[config.mk]
export PLATFORM = ihp-sg13g2
export DESIGN_NAME = truth_table_scanner_flat
export DESIGN_NICKNAME = d
export VERILOG_FILES = /design/src/rtl/truth_table_scanner_pkg.sv /design/src/rtl/truth_table_scanner_if.sv /design/src/rtl/truth_table_scanner_popcount_tt.sv /design/src/rtl/truth_table_scanner.sv /design/src/flat_wrapper.sv
export SDC_FILE = /design/constraint.sdc
export NUM_CORES = 1
export LEC_CHECK = 0
export CAP_MARGIN = 40
export CORE_UTILIZATION = 57
export CTS_BUF_LIST = sg13g2_buf_4
export DETAILED_ROUTE_END_ITERATION = 7
export DONT_BUFFER_PORTS = 1
export HOLD_SLACK_MARGIN = 0.02
export PLACE_DENSITY = 0.76
export SETUP_SLACK_MARGIN = 0.02
export SYNTH_ARGS = -nofsm -noshare
export SYNTH_HDL_FRONTEND = slang
export SYNTH_SLANG_ARGS = --single-unit
export TNS_END_PERCENT = 20
[constraint.sdc]
create_clock -name clk -period 2.4 [get_ports clk]
set_input_delay 0.36 -clock clk [delete_from_list [all_inputs] [get_ports clk]]
set_output_delay 0.36 -clock clk [all_outputs]
set_load 0.02 [all_outputs]
[src/rtl/truth_table_scanner_pkg.sv]
// Shared definitions for the truth-table scanner: FSM state encoding and table width helpers.
package truth_table_scanner_pkg;

    typedef enum logic [1:0] {
        IDLE   = 2'd0,
        HOLD   = 2'd1,
        FINISH = 2'd2
    } scan_state_t;

    localparam int N_IN_DEFAULT = 3;
    localparam int TT_W_DEFAULT = 2 ** N_IN_DEFAULT;

    function automatic int tt_width(input int n);
        return 1 << n;
    endfunction

endpackage

[src/rtl/truth_table_scanner_if.sv]
// Scan bus between the scanner (master) and its client / logic under scan (slave).
// The checker signals exist only when SCAN_CHECK_EN is defined.
interface truth_table_scanner_if #(
    parameter int N_IN = 3
);
    import truth_table_scanner_pkg::*;

    localparam int TT_W = tt_width(N_IN);

    logic                start;
    logic [N_IN-1:0]     x;
    logic                y;
    logic                busy;
    logic                done;
    logic [TT_W-1:0]     table_out;
    logic [N_IN:0]       ones_count;
`ifdef SCAN_CHECK_EN
    logic [TT_W-1:0]     expected;
    logic                mismatch;
    logic [N_IN-1:0]     err_idx;
`endif

    modport master (
        input  start,
        input  y,
        output x,
        output busy,
        output done,
        output table_out,
`ifdef SCAN_CHECK_EN
        input  expected,
        output mismatch,
        output err_idx,
`endif
        output ones_count
    );

    modport slave (
        output start,
        output y,
        input  x,
        input  busy,
        input  done,
        input  table_out,
`ifdef SCAN_CHECK_EN
        output expected,
        input  mismatch,
        input  err_idx,
`endif
        input  ones_count
    );

endinterface

[src/rtl/truth_table_scanner_popcount_tt.sv]
// Combinational count of the set bits in a truth-table word.
module popcount_tt #(
    parameter int W  = 8,
    parameter int CW = $clog2(W + 1)
) (
    input  logic [W-1:0]  word,
    output logic [CW-1:0] count
);

    always_comb begin
        count = '0;
        for (int i = 0; i < W; i++) begin
            count = count + CW'(word[i]);
        end
    end

endmodule

[src/rtl/truth_table_scanner.sv]
// Self-timed exhaustive scan of an N_IN-input combinational block, capturing its truth table
// and ones count. Define SCAN_CHECK_EN to add the expected-table comparison (mismatch/err_idx).
module truth_table_scanner
    import truth_table_scanner_pkg::*;
#(
    parameter int N_IN   = 3,
    parameter int SETTLE = 1
) (
    input  logic                   clk,
    input  logic                   rst,
    truth_table_scanner_if.master  bus
);

    localparam int TT_W = tt_width(N_IN);
    localparam int CW   = (SETTLE > 0) ? $clog2(SETTLE + 1) : 1;
    localparam logic [N_IN-1:0] IDX_LAST   = '1;
    localparam logic [CW-1:0]   SETTLE_LD  = CW'(SETTLE);

    scan_state_t       state_reg, state_next;
    logic [N_IN-1:0]   idx_reg, idx_next;
    logic [CW-1:0]     cnt_reg, cnt_next;
    logic              busy_reg, busy_next;
    logic              done_reg, done_next;
    logic [TT_W-1:0]   table_reg, table_next;
    logic [N_IN:0]     ones_reg, ones_next;
    logic [TT_W-1:0]   table_sampled;
    logic [N_IN:0]     pc_count;
`ifdef SCAN_CHECK_EN
    logic [TT_W-1:0]   exp_reg, exp_next;
    logic              mismatch_reg, mismatch_next;
    logic [N_IN-1:0]   err_idx_reg, err_idx_next;
`endif

    // Table as it will look after the current sample, so the final popcount includes the last bit.
    always_comb begin
        table_sampled          = table_reg;
        table_sampled[idx_reg] = bus.y;
    end

    popcount_tt #(
        .W  (TT_W),
        .CW (N_IN + 1)
    ) u_popcount (
        .word  (table_sampled),
        .count (pc_count)
    );

    always_ff @(posedge clk) begin
        if (rst) begin
            state_reg    <= IDLE;
            idx_reg      <= '0;
            cnt_reg      <= '0;
            busy_reg     <= 1'b0;
            done_reg     <= 1'b0;
            table_reg    <= '0;
            ones_reg     <= '0;
`ifdef SCAN_CHECK_EN
            exp_reg      <= '0;
            mismatch_reg <= 1'b0;
            err_idx_reg  <= '0;
`endif
        end else begin
            state_reg    <= state_next;
            idx_reg      <= idx_next;
            cnt_reg      <= cnt_next;
            busy_reg     <= busy_next;
            done_reg     <= done_next;
            table_reg    <= table_next;
            ones_reg     <= ones_next;
`ifdef SCAN_CHECK_EN
            exp_reg      <= exp_next;
            mismatch_reg <= mismatch_next;
            err_idx_reg  <= err_idx_next;
`endif
        end
    end

    always_comb begin
        state_next    = state_reg;
        idx_next      = idx_reg;
        cnt_next      = cnt_reg;
        busy_next     = busy_reg;
        done_next     = 1'b0;
        table_next    = table_reg;
        ones_next     = ones_reg;
`ifdef SCAN_CHECK_EN
        exp_next      = exp_reg;
        mismatch_next = mismatch_reg;
        err_idx_next  = err_idx_reg;
`endif
        case (state_reg)
            IDLE: begin
                if (bus.start) begin
                    table_next    = '0;
                    ones_next     = '0;
                    idx_next      = '0;
                    cnt_next      = SETTLE_LD;
                    busy_next     = 1'b1;
                    state_next    = HOLD;
`ifdef SCAN_CHECK_EN
                    exp_next      = bus.expected;
                    mismatch_next = 1'b0;
                    err_idx_next  = '0;
`endif
                end
            end
            HOLD: begin
                if (cnt_reg != '0) begin
                    cnt_next = cnt_reg - CW'(1);
                end else begin
                    table_next = table_sampled;
`ifdef SCAN_CHECK_EN
                    // Only the first disagreement is recorded.
                    if (!mismatch_reg && (bus.y != exp_reg[idx_reg])) begin
                        mismatch_next = 1'b1;
                        err_idx_next  = idx_reg;
                    end
`endif
                    if (idx_reg == IDX_LAST) begin
                        state_next = FINISH;
                        busy_next  = 1'b0;
                        done_next  = 1'b1;
                        ones_next  = pc_count;
                    end else begin
                        idx_next = idx_reg + 1'b1;
                        cnt_next = SETTLE_LD;
                    end
                end
            end
            FINISH: begin
                state_next = IDLE;
            end
            default: begin
                state_next = IDLE;
            end
        endcase
    end

    // The driven vector is the scan index itself; it holds all ones after a scan.
    assign bus.x          = idx_reg;
    assign bus.busy       = busy_reg;
    assign bus.done       = done_reg;
    assign bus.table_out  = table_reg;
    assign bus.ones_count = ones_reg;
`ifdef SCAN_CHECK_EN
    assign bus.mismatch   = mismatch_reg;
    assign bus.err_idx    = err_idx_reg;
`endif

endmodule

[src/flat_wrapper.sv]
// flat-port wrapper written by rule: the top's interface ports become plain ports
module truth_table_scanner_flat import truth_table_scanner_pkg::*;
#(
    parameter int N_IN   = 3,
    parameter int SETTLE = 1
)
  (clk, rst, bus_start, bus_y, bus_x, bus_busy, bus_done, bus_table_out, bus_ones_count);
  truth_table_scanner_if #(.N_IN(N_IN)) bus_i ();
  input  logic clk;
  input  logic rst;
  input wire logic [$bits(bus_i.start)-1:0] bus_start;
  input wire logic [$bits(bus_i.y)-1:0] bus_y;
  output wire logic [$bits(bus_i.x)-1:0] bus_x;
  output wire logic [$bits(bus_i.busy)-1:0] bus_busy;
  output wire logic [$bits(bus_i.done)-1:0] bus_done;
  output wire logic [$bits(bus_i.table_out)-1:0] bus_table_out;
  output wire logic [$bits(bus_i.ones_count)-1:0] bus_ones_count;
  assign bus_i.start = bus_start;
  assign bus_i.y = bus_y;
  assign bus_x = bus_i.x;
  assign bus_busy = bus_i.busy;
  assign bus_done = bus_i.done;
  assign bus_table_out = bus_i.table_out;
  assign bus_ones_count = bus_i.ones_count;
  truth_table_scanner #(.N_IN(N_IN), .SETTLE(SETTLE)) u_core (.clk(clk), .rst(rst), .bus(bus_i));
endmodule
==> results of run 1 <==
-- area by class of cell --
class,instances,area (µm²),area share (%)
Clock buffer,5,72.6,2.73
Inverter,11,59.9,2.25
Multi-Input combinational cell,128,1350,50.8
Timing Repair Buffer,7,50.8,1.91
Sequential cell,20,980,36.9
Tie cell,20,145,5.46
-- through the flow --
stage                     util (%)  total power [W]  setup slack, ps  cell area (µm²)  instances
after floorplan                  -         0.000524              754             2700        190
after global routing          62.0         0.000696              352             2660        191
final                         62.0         0.000672              538             2660        191
after detailed placement      60.3         0.000527              569             2580        186
after CTS                     62.0         0.000676              552             2660        191
after global placement        60.3         0.000526              612             2580        186
-- logic make-up after synthesis --
| logic type | synth area share [%] |
|---|---|
| AOI/OAI and AO/OA | 15.8 |
| xor gates and xnor gates | 2.83 |
| buffers and inverters | 8.98 |
| DFF | 38.2 |
| muxes | 7.21 |
| other | 0.283 |
| and+or+nand+nor | 26.7 |
-- routing by layer --
| metal | up-vias | track usage, % |
|---|---|---|
| Metal4 | 0 | 0 |
| Metal2 | 516 | 16.2 |
| Metal3 | 35 | 8.67 |
| Metal1 | 635 | - |
| Metal5 | - | 0 |
-- power by group --
group,switching [W],internal [W]
sequential,0.00000478,0.000458
clock,0.0000729,0.0000766
combinational,0.0000378,0.0000213
total,0.000115,0.000556
-- cell usage after synthesis (2+ instances only) --
library cell  count
buf_1             7
xnor2_1           4
mux2_1            8
a21oi_1          13
and3_1            3
dfrbpq_1         20
buf_16            2
nor3_2            2
nor3_1            7
mux2_2            2
a221oi_1          4
and2_1            9
nor4_1            2
nand2b_1          3
nand4_1           2
or2_1             2
inv_1            11
nand3b_1          3
buf_4             2
nand3_1           4
a21o_1            4
or3_1             2
o21ai_1           9
a22oi_1           9
nor2b_1           8
nor2_1           14
nand2_1          11
-- worst max-delay path: cells and delay by family, from the launching register on --
| kind | cells | cell delay, ps |
|---|---|---|
| AO/OA/AOI/OAI | 5 | 1010 |
| buffers and inverters | 1 | 210 |
| flip-flops | 1 | 190 |
| multiplexers | 1 | 100 |
| AND/OR/NAND/NOR | 2 | 230 |
-- how the worst min path moves through the flow --
| stage | startpoint | end | slack (ps) | cells past startpoint |
|---|---|---|---|---|
| after floorplan | u_core.state_reg[1] | u_core.state_reg[0] | 260 | 1 |
| after global placement | u_core.state_reg[1] | u_core.state_reg[0] | 300 | 1 |
| after detailed placement | u_core.state_reg[1] | u_core.state_reg[0] | 320 | 1 |
| after CTS | rst | u_core.bus.table_out[1] | 220 | 1 |
| after global routing | rst | u_core.cnt_reg | 220 | 1 |
| final | rst | u_core.bus.ones_count[0] | 220 | 1 |
-- layout by cell type (no fill, tap or decap), drive strengths merged --
master,instances
nand2,11
a21o,4
and3,3
tiehi,20
or2,2
or4,1
nor4,2
or3,2
inv,11
a221oi,4
and2,9
a22oi,9
nand3,4
buf,12
nor3,9
xor2,1
a21oi,13
mux2,10
o21ai,9
nor2,15
nand3b,3
nand4,2
xnor2,4
nand2b,3
nor2b,8
dfrbpq,20
==> flow_summary.toml, run 1 <==
[routing]
routed-via-count = 1186
top_layer = "Metal4"
wl_metal3_um = 1790
metal2_length_um = 2310
dr.pass1.iters = 4
wl_per_cell_um = 22.0
drtIter0Drc = 67
ant_nets = 0
viasPerCell = 6.21
wl_um = 4210
drcViolationCount = 0
wl_metal4_um = 105

[floorplanning]
die_width_um = 102
num_rows = 17
die_h_um = 102
start_util_pct = 59.8
dieArea_um2 = 10400
core_um2 = 4290
io_pins = 21
tapCellCount = 0

[critical_path]
critical_path.max_stage_delay_ps = 350
startpoint = "u_core.bus.x[0]"
r2r_setup_slack_ps = 540
arrival_ps = 1920
r2r-start = "u_core.bus.x[0]"
r2r-end = "u_core.bus.ones_count[2]"
path_cells = "buf_1 -> nor2b_1 -> mux2_1 -> a22oi_1 -> a21o_1 -> a221oi_1 -> a21o_1 -> nand3_1 -> a22oi_1"
critPathMaxFanout = 8
worstSetupEndpointType = "flop"
crit_type = "reg2reg"
worstSetupEndpoint = "u_core.bus.ones_count[2]"
cp.required_ps = 2460
crit_path_top_delay_cell = "a221oi_1"
r2r_cells = 9
cp-start-kind = "flop"

[final_layout]
num-fill-cells = 244
nets = 197
largest_reg_flops = 8
area.growth.synth_to_final_pct = 3.54
n_antenna_cell = 0
drive_above_1_share_pct = 5.24

[logic_synthesis]
synthesis.area_um2 = 2570
ys_top_cells_by_area = "dfrbpq_1 (38%), mux2_1 (5.7%), a21oi_1 (4.6%), nor2_1 (4.0%), a22oi_1 (3.8%)"
yosysWarnings = 1
synth_flop_cell = "dfrbpq_1"
synth_cell_types = 31
synthCells = 171
synth_top_area_share_pct = 38.2
yosysTopAreaCell = "dfrbpq_1"
ys_ff_latch = 20
ys_seq_area_share_pct = 38.2
syn_area_per_cell_um2 = 15.0

[flow_run]
drv_cap = 0

[clocking]
insertion_delay_ps = 190
clk_pin_slew_ps = 40
cts_num_sinks = 20
clockBufferDepth = 2
cts_root_buf = "buf_4"
holdBufCountCts = 0
cts_buffers = 5
cts_tree = "built"
h-tree-depth = 2
cts_setup_buffers = 0
cts_resized = 0

[grt]
grt_pass1_vias = 1174
grt.total_usage_pct = 5.96
gr-total-overflow = 0
grt_max_degree = 18
grt_first_pass_wirelength_um = 6940
antenna_found_initial = 0

[sta]
finClkSkew_ps = 2.67
setup_tns_ps = 0
max_freq_mhz = 537
hold_viol_final = 0
relSlewSlack_pct = 84.9
rsz0062_at_grt = "no"
slew_viol_final = 0
drv_fanout = 0
finalCriticalPeriod_ps = 1860
period_share_pct = 77.6
setup_viol = 0
tightestPinTransition_ps = 379
worst_hold_slack_ps = 222

[placed_design]
dp_hpwl_um = 3350
portBuffers = 0
globalplace.congestion = 0.459

[power_and_ir_drop]
ir_drop_v = 0.00203
cellPowerDensity_nw_per_um2 = 253
leakagePower_nw = 108

[status]
status = "finished clean"

[worst_hold_path]
worstHoldPathType = "in2reg"
(Power assumes the default switching activity.)
==> inputs of run 2 (changes only) <==
Clock period 2.4 ns to 1.9 ns, I/O delays scaled along.
==> run 2 against run 1 <==
  * Sequential share of layout area decreased by 0.23 points
  * Register-to-register slack got worse by 390 ps
  * Die area stayed put
  * Non-clock buffer count is 2 higher
  * Clock skew grew 3.8 ps
  * Critical endpoint is now u_core.bus.ones_count[1]
  * Core utilization grew 0.38 points
==> flow_summary.toml, run 2 (synthesis gave the netlist of run 1 again) <==
[final_layout]
fin_cells = 193
area.growth.synth_to_final_pct = 4.17
nets = 199
fin_util_pct = 62.3
n_antenna_cell = 0
largest_reg_flops = 8
layout_common_cells = "dfrbpq_1 (20), tiehi (20), nor2_1 (14)"
drive_above_1_share_pct = 5.70

[worst_hold_path]
worstHoldPathType = "in2reg"

[clocking]
h-tree-depth = 2
cts_root_buf = "buf_4"
clockBufferDepth = 2
insertion_delay_ps = 190
cts_tree = "built"
cts_num_sinks = 20
cts_buffers = 5
clk_pin_slew_ps = 40

[critical_path]
worstSetupEndpointType = "flop"
r2r_cells = 9
path_cells = "buf_2 -> nand3b_1 -> mux2_1 -> nor2b_1 -> nor3_2 -> a22oi_1 -> mux2_1 -> or4_1 -> nand3_1"
critPathBufInv = 1
cp-start-kind = "flop"
r2r-end = "u_core.bus.ones_count[1]"
critical_path.max_stage_delay_ps = 240
r2r_setup_slack_ps = 150
path_depth = 9
worstSetupEndpoint = "u_core.bus.ones_count[1]"
crit_path_top_delay_cell = "dfrbpq_1"
crit_type = "reg2reg"
crit_family = "simple AND/OR/NAND/NOR gates"
arrival_ps = 1820
cp.required_ps = 1980
startpoint = "u_core.bus.x[0]"
crit_path_frequent_cell = "mux2_1"
r2r-start = "u_core.bus.x[0]"
critPathMaxFanout = 7

[floorplanning]
dieArea_um2 = 10400
die_width_um = 102
io_pins = 21
tapCellCount = 0
num_rows = 17
core_um2 = 4290
start_util_pct = 59.8
die_h_um = 102

[sta]
tightestPinTransition_ps = 342
slew_viol_final = 0
setup_viol = 0
setup_tns_ps = 0
drv_fanout = 0
relSlewSlack_pct = 86.4
period_share_pct = 92.0
rsz0062_at_grt = "no"
hold_viol_final = 0
worst_hold_slack_ps = 145
finalCriticalPeriod_ps = 1750
finClkSkew_ps = 6.50
max_freq_mhz = 572

[routing]
top_layer = "Metal4"
wl_per_cell_um = 22.8
ant_nets = 0
wl_um = 4400
drcViolationCount = 0
routed-via-count = 1251
wl_metal3_um = 1780
metal2_length_um = 2420
drtIter0Drc = 133
dr.pass1.iters = 4
wl_metal4_um = 206
viasPerCell = 6.48

[grt]
grt_max_degree = 18
grt_first_pass_wirelength_um = 7420
grt.total_usage_pct = 6.35
antenna_found_initial = 0
grt_pass1_vias = 1226
gr-total-overflow = 0

[flow_run]
drv_cap = 0

[status]
status = "finished clean"

[placed_design]
dp_cells = 188
globalplace.congestion = 0.465
dp_hpwl_um = 3490
portBuffers = 0

[power_and_ir_drop]
ir_drop_v = 0.00197
cellPowerDensity_nw_per_um2 = 318
leakagePower_nw = 106
[run 2: cell count changes in the layout (fill, tap and decap cells not counted)]
cell / before / now
buf_2: 0 / 1
buf_1: 7 / 8
[run 2: repair_timing]
item,in CTS,in global routing
setup endpoints to repair,0,1
gates resized for setup,0,1
setup buffers,0,0
hold buffers,0,0
[run 2: cell type report]
cell class,instances,area (µm²)
Tie cell,20,145
Fill cell,245,1610
Timing Repair Buffer,9,67.1
Multi-Input combinational cell,128,1350
Clock buffer,5,72.6
Sequential cell,20,980
Inverter,11,59.9
[run 2: routing by layer]
layer | vias to the layer above | global-route usage, %
Metal2 | 583 | 17.6
Metal5 | - | 0
Metal1 | 634 | -
Metal3 | 34 | 8.91
Metal4 | 0 | 0.188
[run 2: power by group]
part           switching, W  internal (W)
combinational     0.0000487     0.0000279
clock             0.0000893     0.0000966
sequential       0.00000725      0.000579
[run 2: how the worst min path moves through the flow]
stage | from | endpoint | slack [ps] | cells past startpoint
6_report | rst | u_core.bus.table_out[0] | 150 | 1
5_1_grt | rst | u_core.bus.table_out[0] | 140 | 1
4_1_cts | rst | u_core.bus.table_out[0] | 140 | 1
3_5_place_dp | u_core.state_reg[1] | u_core.state_reg[0] | 300 | 1
3_3_place_gp | u_core.state_reg[1] | u_core.state_reg[0] | 290 | 1
2_1_floorplan | u_core.state_reg[1] | u_core.state_reg[0] | 260 | 1
[run 2: metrics by stage]
stage	setup WS, ps	area (µm²)	power [W]
final	152	2670	0.000849
after global routing	29.3	2670	0.000884
after CTS	102	2670	0.000856
after detailed placement	108	2600	0.000667
after global placement	215	2600	0.000665
after floorplan	254	2700	0.000662
[run 2: worst register-to-register path: stages (launching register included)]
cell and delay [ps]:
dfrbpq_1 240, buf_2 160, nand3b_1 120, mux2_1 240
nor2b_1 150, nor3_2 60, a22oi_1 200, mux2_1 240
or4_1 170, nand3_1 50
==> inputs of run 3 (changes only) <==
Settings changed: ABC_AREA set to 1, PLACE_DENSITY 0.76 to 0.77.
==> run 3 against run 2 <==
  * Clock power barely moved
  * Design area down 2.5%
  * Critical path type unchanged
  * Register-to-register slack got worse by 100 ps
  * Total power increased by 3.1%
==> flow_summary.toml, run 3 <==
[status]
status = "finished clean"

[floorplanning]
io_pins = 21
dieArea_um2 = 9670
tapCellCount = 0
die_width_um = 98.4
num_rows = 16
die_h_um = 98.4
core_um2 = 3800
start_util_pct = 60.2

[final_layout]
n_antenna_cell = 0
regArea_um2 = 983
largest_reg_flops = 8
layout_common_cells = "nand2_1 (39), inv_1 (20), nand3_1 (20), tiehi (20), dfrbpq_1 (18)"
area.growth.synth_to_final_pct = 13.9
final_common_cell = "nand2_1"
num-fill-cells = 195
nets = 219
drive_above_1_share_pct = 13.6
multi_input_area_um2 = 1160
fin_util_pct = 68.5

[routing]
drcViolationCount = 0
drtIter0Drc = 107
routed-via-count = 1188
dr.pass1.iters = 4
viasPerCell = 5.58
ant_nets = 0
wl_per_cell_um = 19.0
wl_um = 4050

[critical_path]
path_cells = "nand2_2 -> inv_2 -> nand2_2 -> o21ai_1 -> inv_1 -> nand3_1 -> nand3_1 -> nand3_1 -> nand3_1 -> nand3_1 -> nand3_1 -> nand2b_2 -> nand2b_2 -> nand2_2 -> a21oi_2"
r2r-end = "u_core.bus.ones_count[2]"
critical_path.max_stage_delay_ps = 230
r2r_cells = 15
critPathBufInv = 2
r2r_setup_slack_ps = 50
crit_family = "simple AND/OR/NAND/NOR gates"
critPathMaxFanout = 7
crit_type = "reg2reg"
crit_path_top_delay_cell = "dfrbpq_2"
crit_path_frequent_cell = "nand3_1"
arrival_ps = 1910
cp-start-kind = "flop"
r2r-start = "u_core.bus.x[0]"
worstSetupEndpointType = "flop"
cp.required_ps = 1970

[logic_synthesis]
yosysWarnings = 1
synth_flop_cell = "dfrbpq_1"
ys_top_cells_by_area = "dfrbpq_1 (43%), nand2_1 (14%), nand3_1 (7.9%), a21oi_1 (6.7%), inv_1 (4.8%)"
ys_seq_area_share_pct = 42.8
syn_area_per_cell_um2 = 12.9
synthTopCellsByCount = "nand2_1 (43), dfrbpq_1 (20), inv_1 (20), nand3_1 (20), a21oi_1 (17)"
synth.most_common_cell = "nand2_1"
synth_cell_types = 24
synthCells = 178
ys_ff_latch = 20
synthesis.area_um2 = 2290
synth_top_area_share_pct = 42.8
yosysTopAreaCell = "dfrbpq_1"

[power_and_ir_drop]
leakagePower_nw = 83.7
cellPowerDensity_nw_per_um2 = 336
ir_drop_v = 0.00216

[worst_hold_path]
min_from = "rst"
worstHoldPathType = "in2reg"
holdPathStages = 1
whs_endpoint = "u_core.state_reg[0]"

[sta]
tightestPinTransition_ps = 274
finClkSkew_ps = 5.71
layout_setup_ws_ps = 52.4
setup_viol = 0
finalCriticalPeriod_ps = 1850
period_share_pct = 97.2
slew_viol_final = 0
max_freq_mhz = 541
drv_fanout = 0
hold_viol_final = 0
rsz0062_at_grt = "yes"
relSlewSlack_pct = 89.1

[clocking]
h-tree-depth = 2
holdBufCountCts = 0
cts_buffers = 5
clk_pin_slew_ps = 40
insertion_delay_ps = 190
clockBufferDepth = 2
cts_tree = "built"
cts_root_buf = "buf_4"
cts_num_sinks = 20

[grt]
antenna_found_initial = 0
gr-total-overflow = 0
grt_max_degree = 20
grt_pass1_vias = 1093
grt_first_pass_wirelength_um = 6520
grt.total_usage_pct = 6.34

[placed_design]
portBuffers = 0
dp_hpwl_um = 3110
globalplace.congestion = 0.456
post-place-ws_ps = 56.2

[flow_run]
drv_cap = 0
## run 3: cell types whose count changed after synthesis, sizes merged, moves of 7 or more
cell / delta
inv: +12
a22oi: -7
nand3: +16
buf: -8
nor2b: -7
and2: -8
mux2: -10
nand2: +38
## run 3: timing repair
item | in CTS | in global routing
gates resized for setup | 0 | 8
setup buffers | 0 | 8
endpoints found under the setup margin | 0 | 4
endpoints found under the hold margin | 0 | 0
## run 3: worst reg2reg max path, delay by kind of cell, from the launching register on
| family | cells | stage delay, ps |
|---|---|---|
| flip-flops | 1 | 230 |
| AO/OA/AOI/OAI | 2 | 240 |
| buffers and inverters | 2 | 140 |
| AND/OR/NAND/NOR | 11 | 1120 |
## run 3: routing by layer
metal | GRT usage (%) | routed length [µm]
Metal5 | 0 | 0
Metal4 | 0 | 225
Metal3 | 9.71 | 1640
Metal2 | 16.5 | 2190
## run 3: worst max-delay path by stage
stage	slack (ps)	to	start	cells past startpoint
after global placement	200	u_core.bus.ones_count[2]	u_core.bus.x[0]	15
after global routing	-130	u_core.bus.ones_count[2]	u_core.bus.x[0]	17
after detailed placement	60	u_core.bus.ones_count[2]	u_core.bus.x[0]	17
after floorplan	250	u_core.bus.ones_count[2]	u_core.bus.x[0]	15
after CTS	50	u_core.bus.ones_count[2]	u_core.bus.x[0]	17
final	50	u_core.bus.ones_count[2]	u_core.bus.x[0]	15
## run 3: layout make-up
type,count,share of cell area (%)
clock buffer,5,2.79
inverter,23,5.15
multi-input combinational,131,44.7
sequential,20,37.7
tie,20,5.57
timing repair buffer,14,4.04
## run 3: report_power, final
| part | internal, W | total, W | switching, W |
|---|---|---|---|
| registers | 0.000583 | 0.000593 | 0.0000101 |
| clock network | 0.0000966 | 0.000184 | 0.0000876 |
| logic | 0.0000324 | 0.0000988 | 0.0000664 |
## run 3: logic make-up after synthesis
logic type	Yosys count	synth area share (%)
AO/OA/AOI/OAI	30	13.0
XOR/XNOR	1	0.634
buffers and inverters	26	6.82
other	1	0.317
AND/OR/NAND/NOR	100	36.4
flip-flops	20	42.8
## run 3: through the flow
step	instance area [µm²]	hold WS, ps	total power, W	cells	setup TNS [ps]
2_1_floorplan	2430	277	0.000669	197	0
3_3_place_gp	2450	301	0.000684	200	0
3_5_place_dp	2450	299	0.000688	200	0
4_1_cts	2520	144	0.000871	205	0
5_1_grt	2610	136	0.000912	213	-355
6_report	2610	149	0.000876	213	0
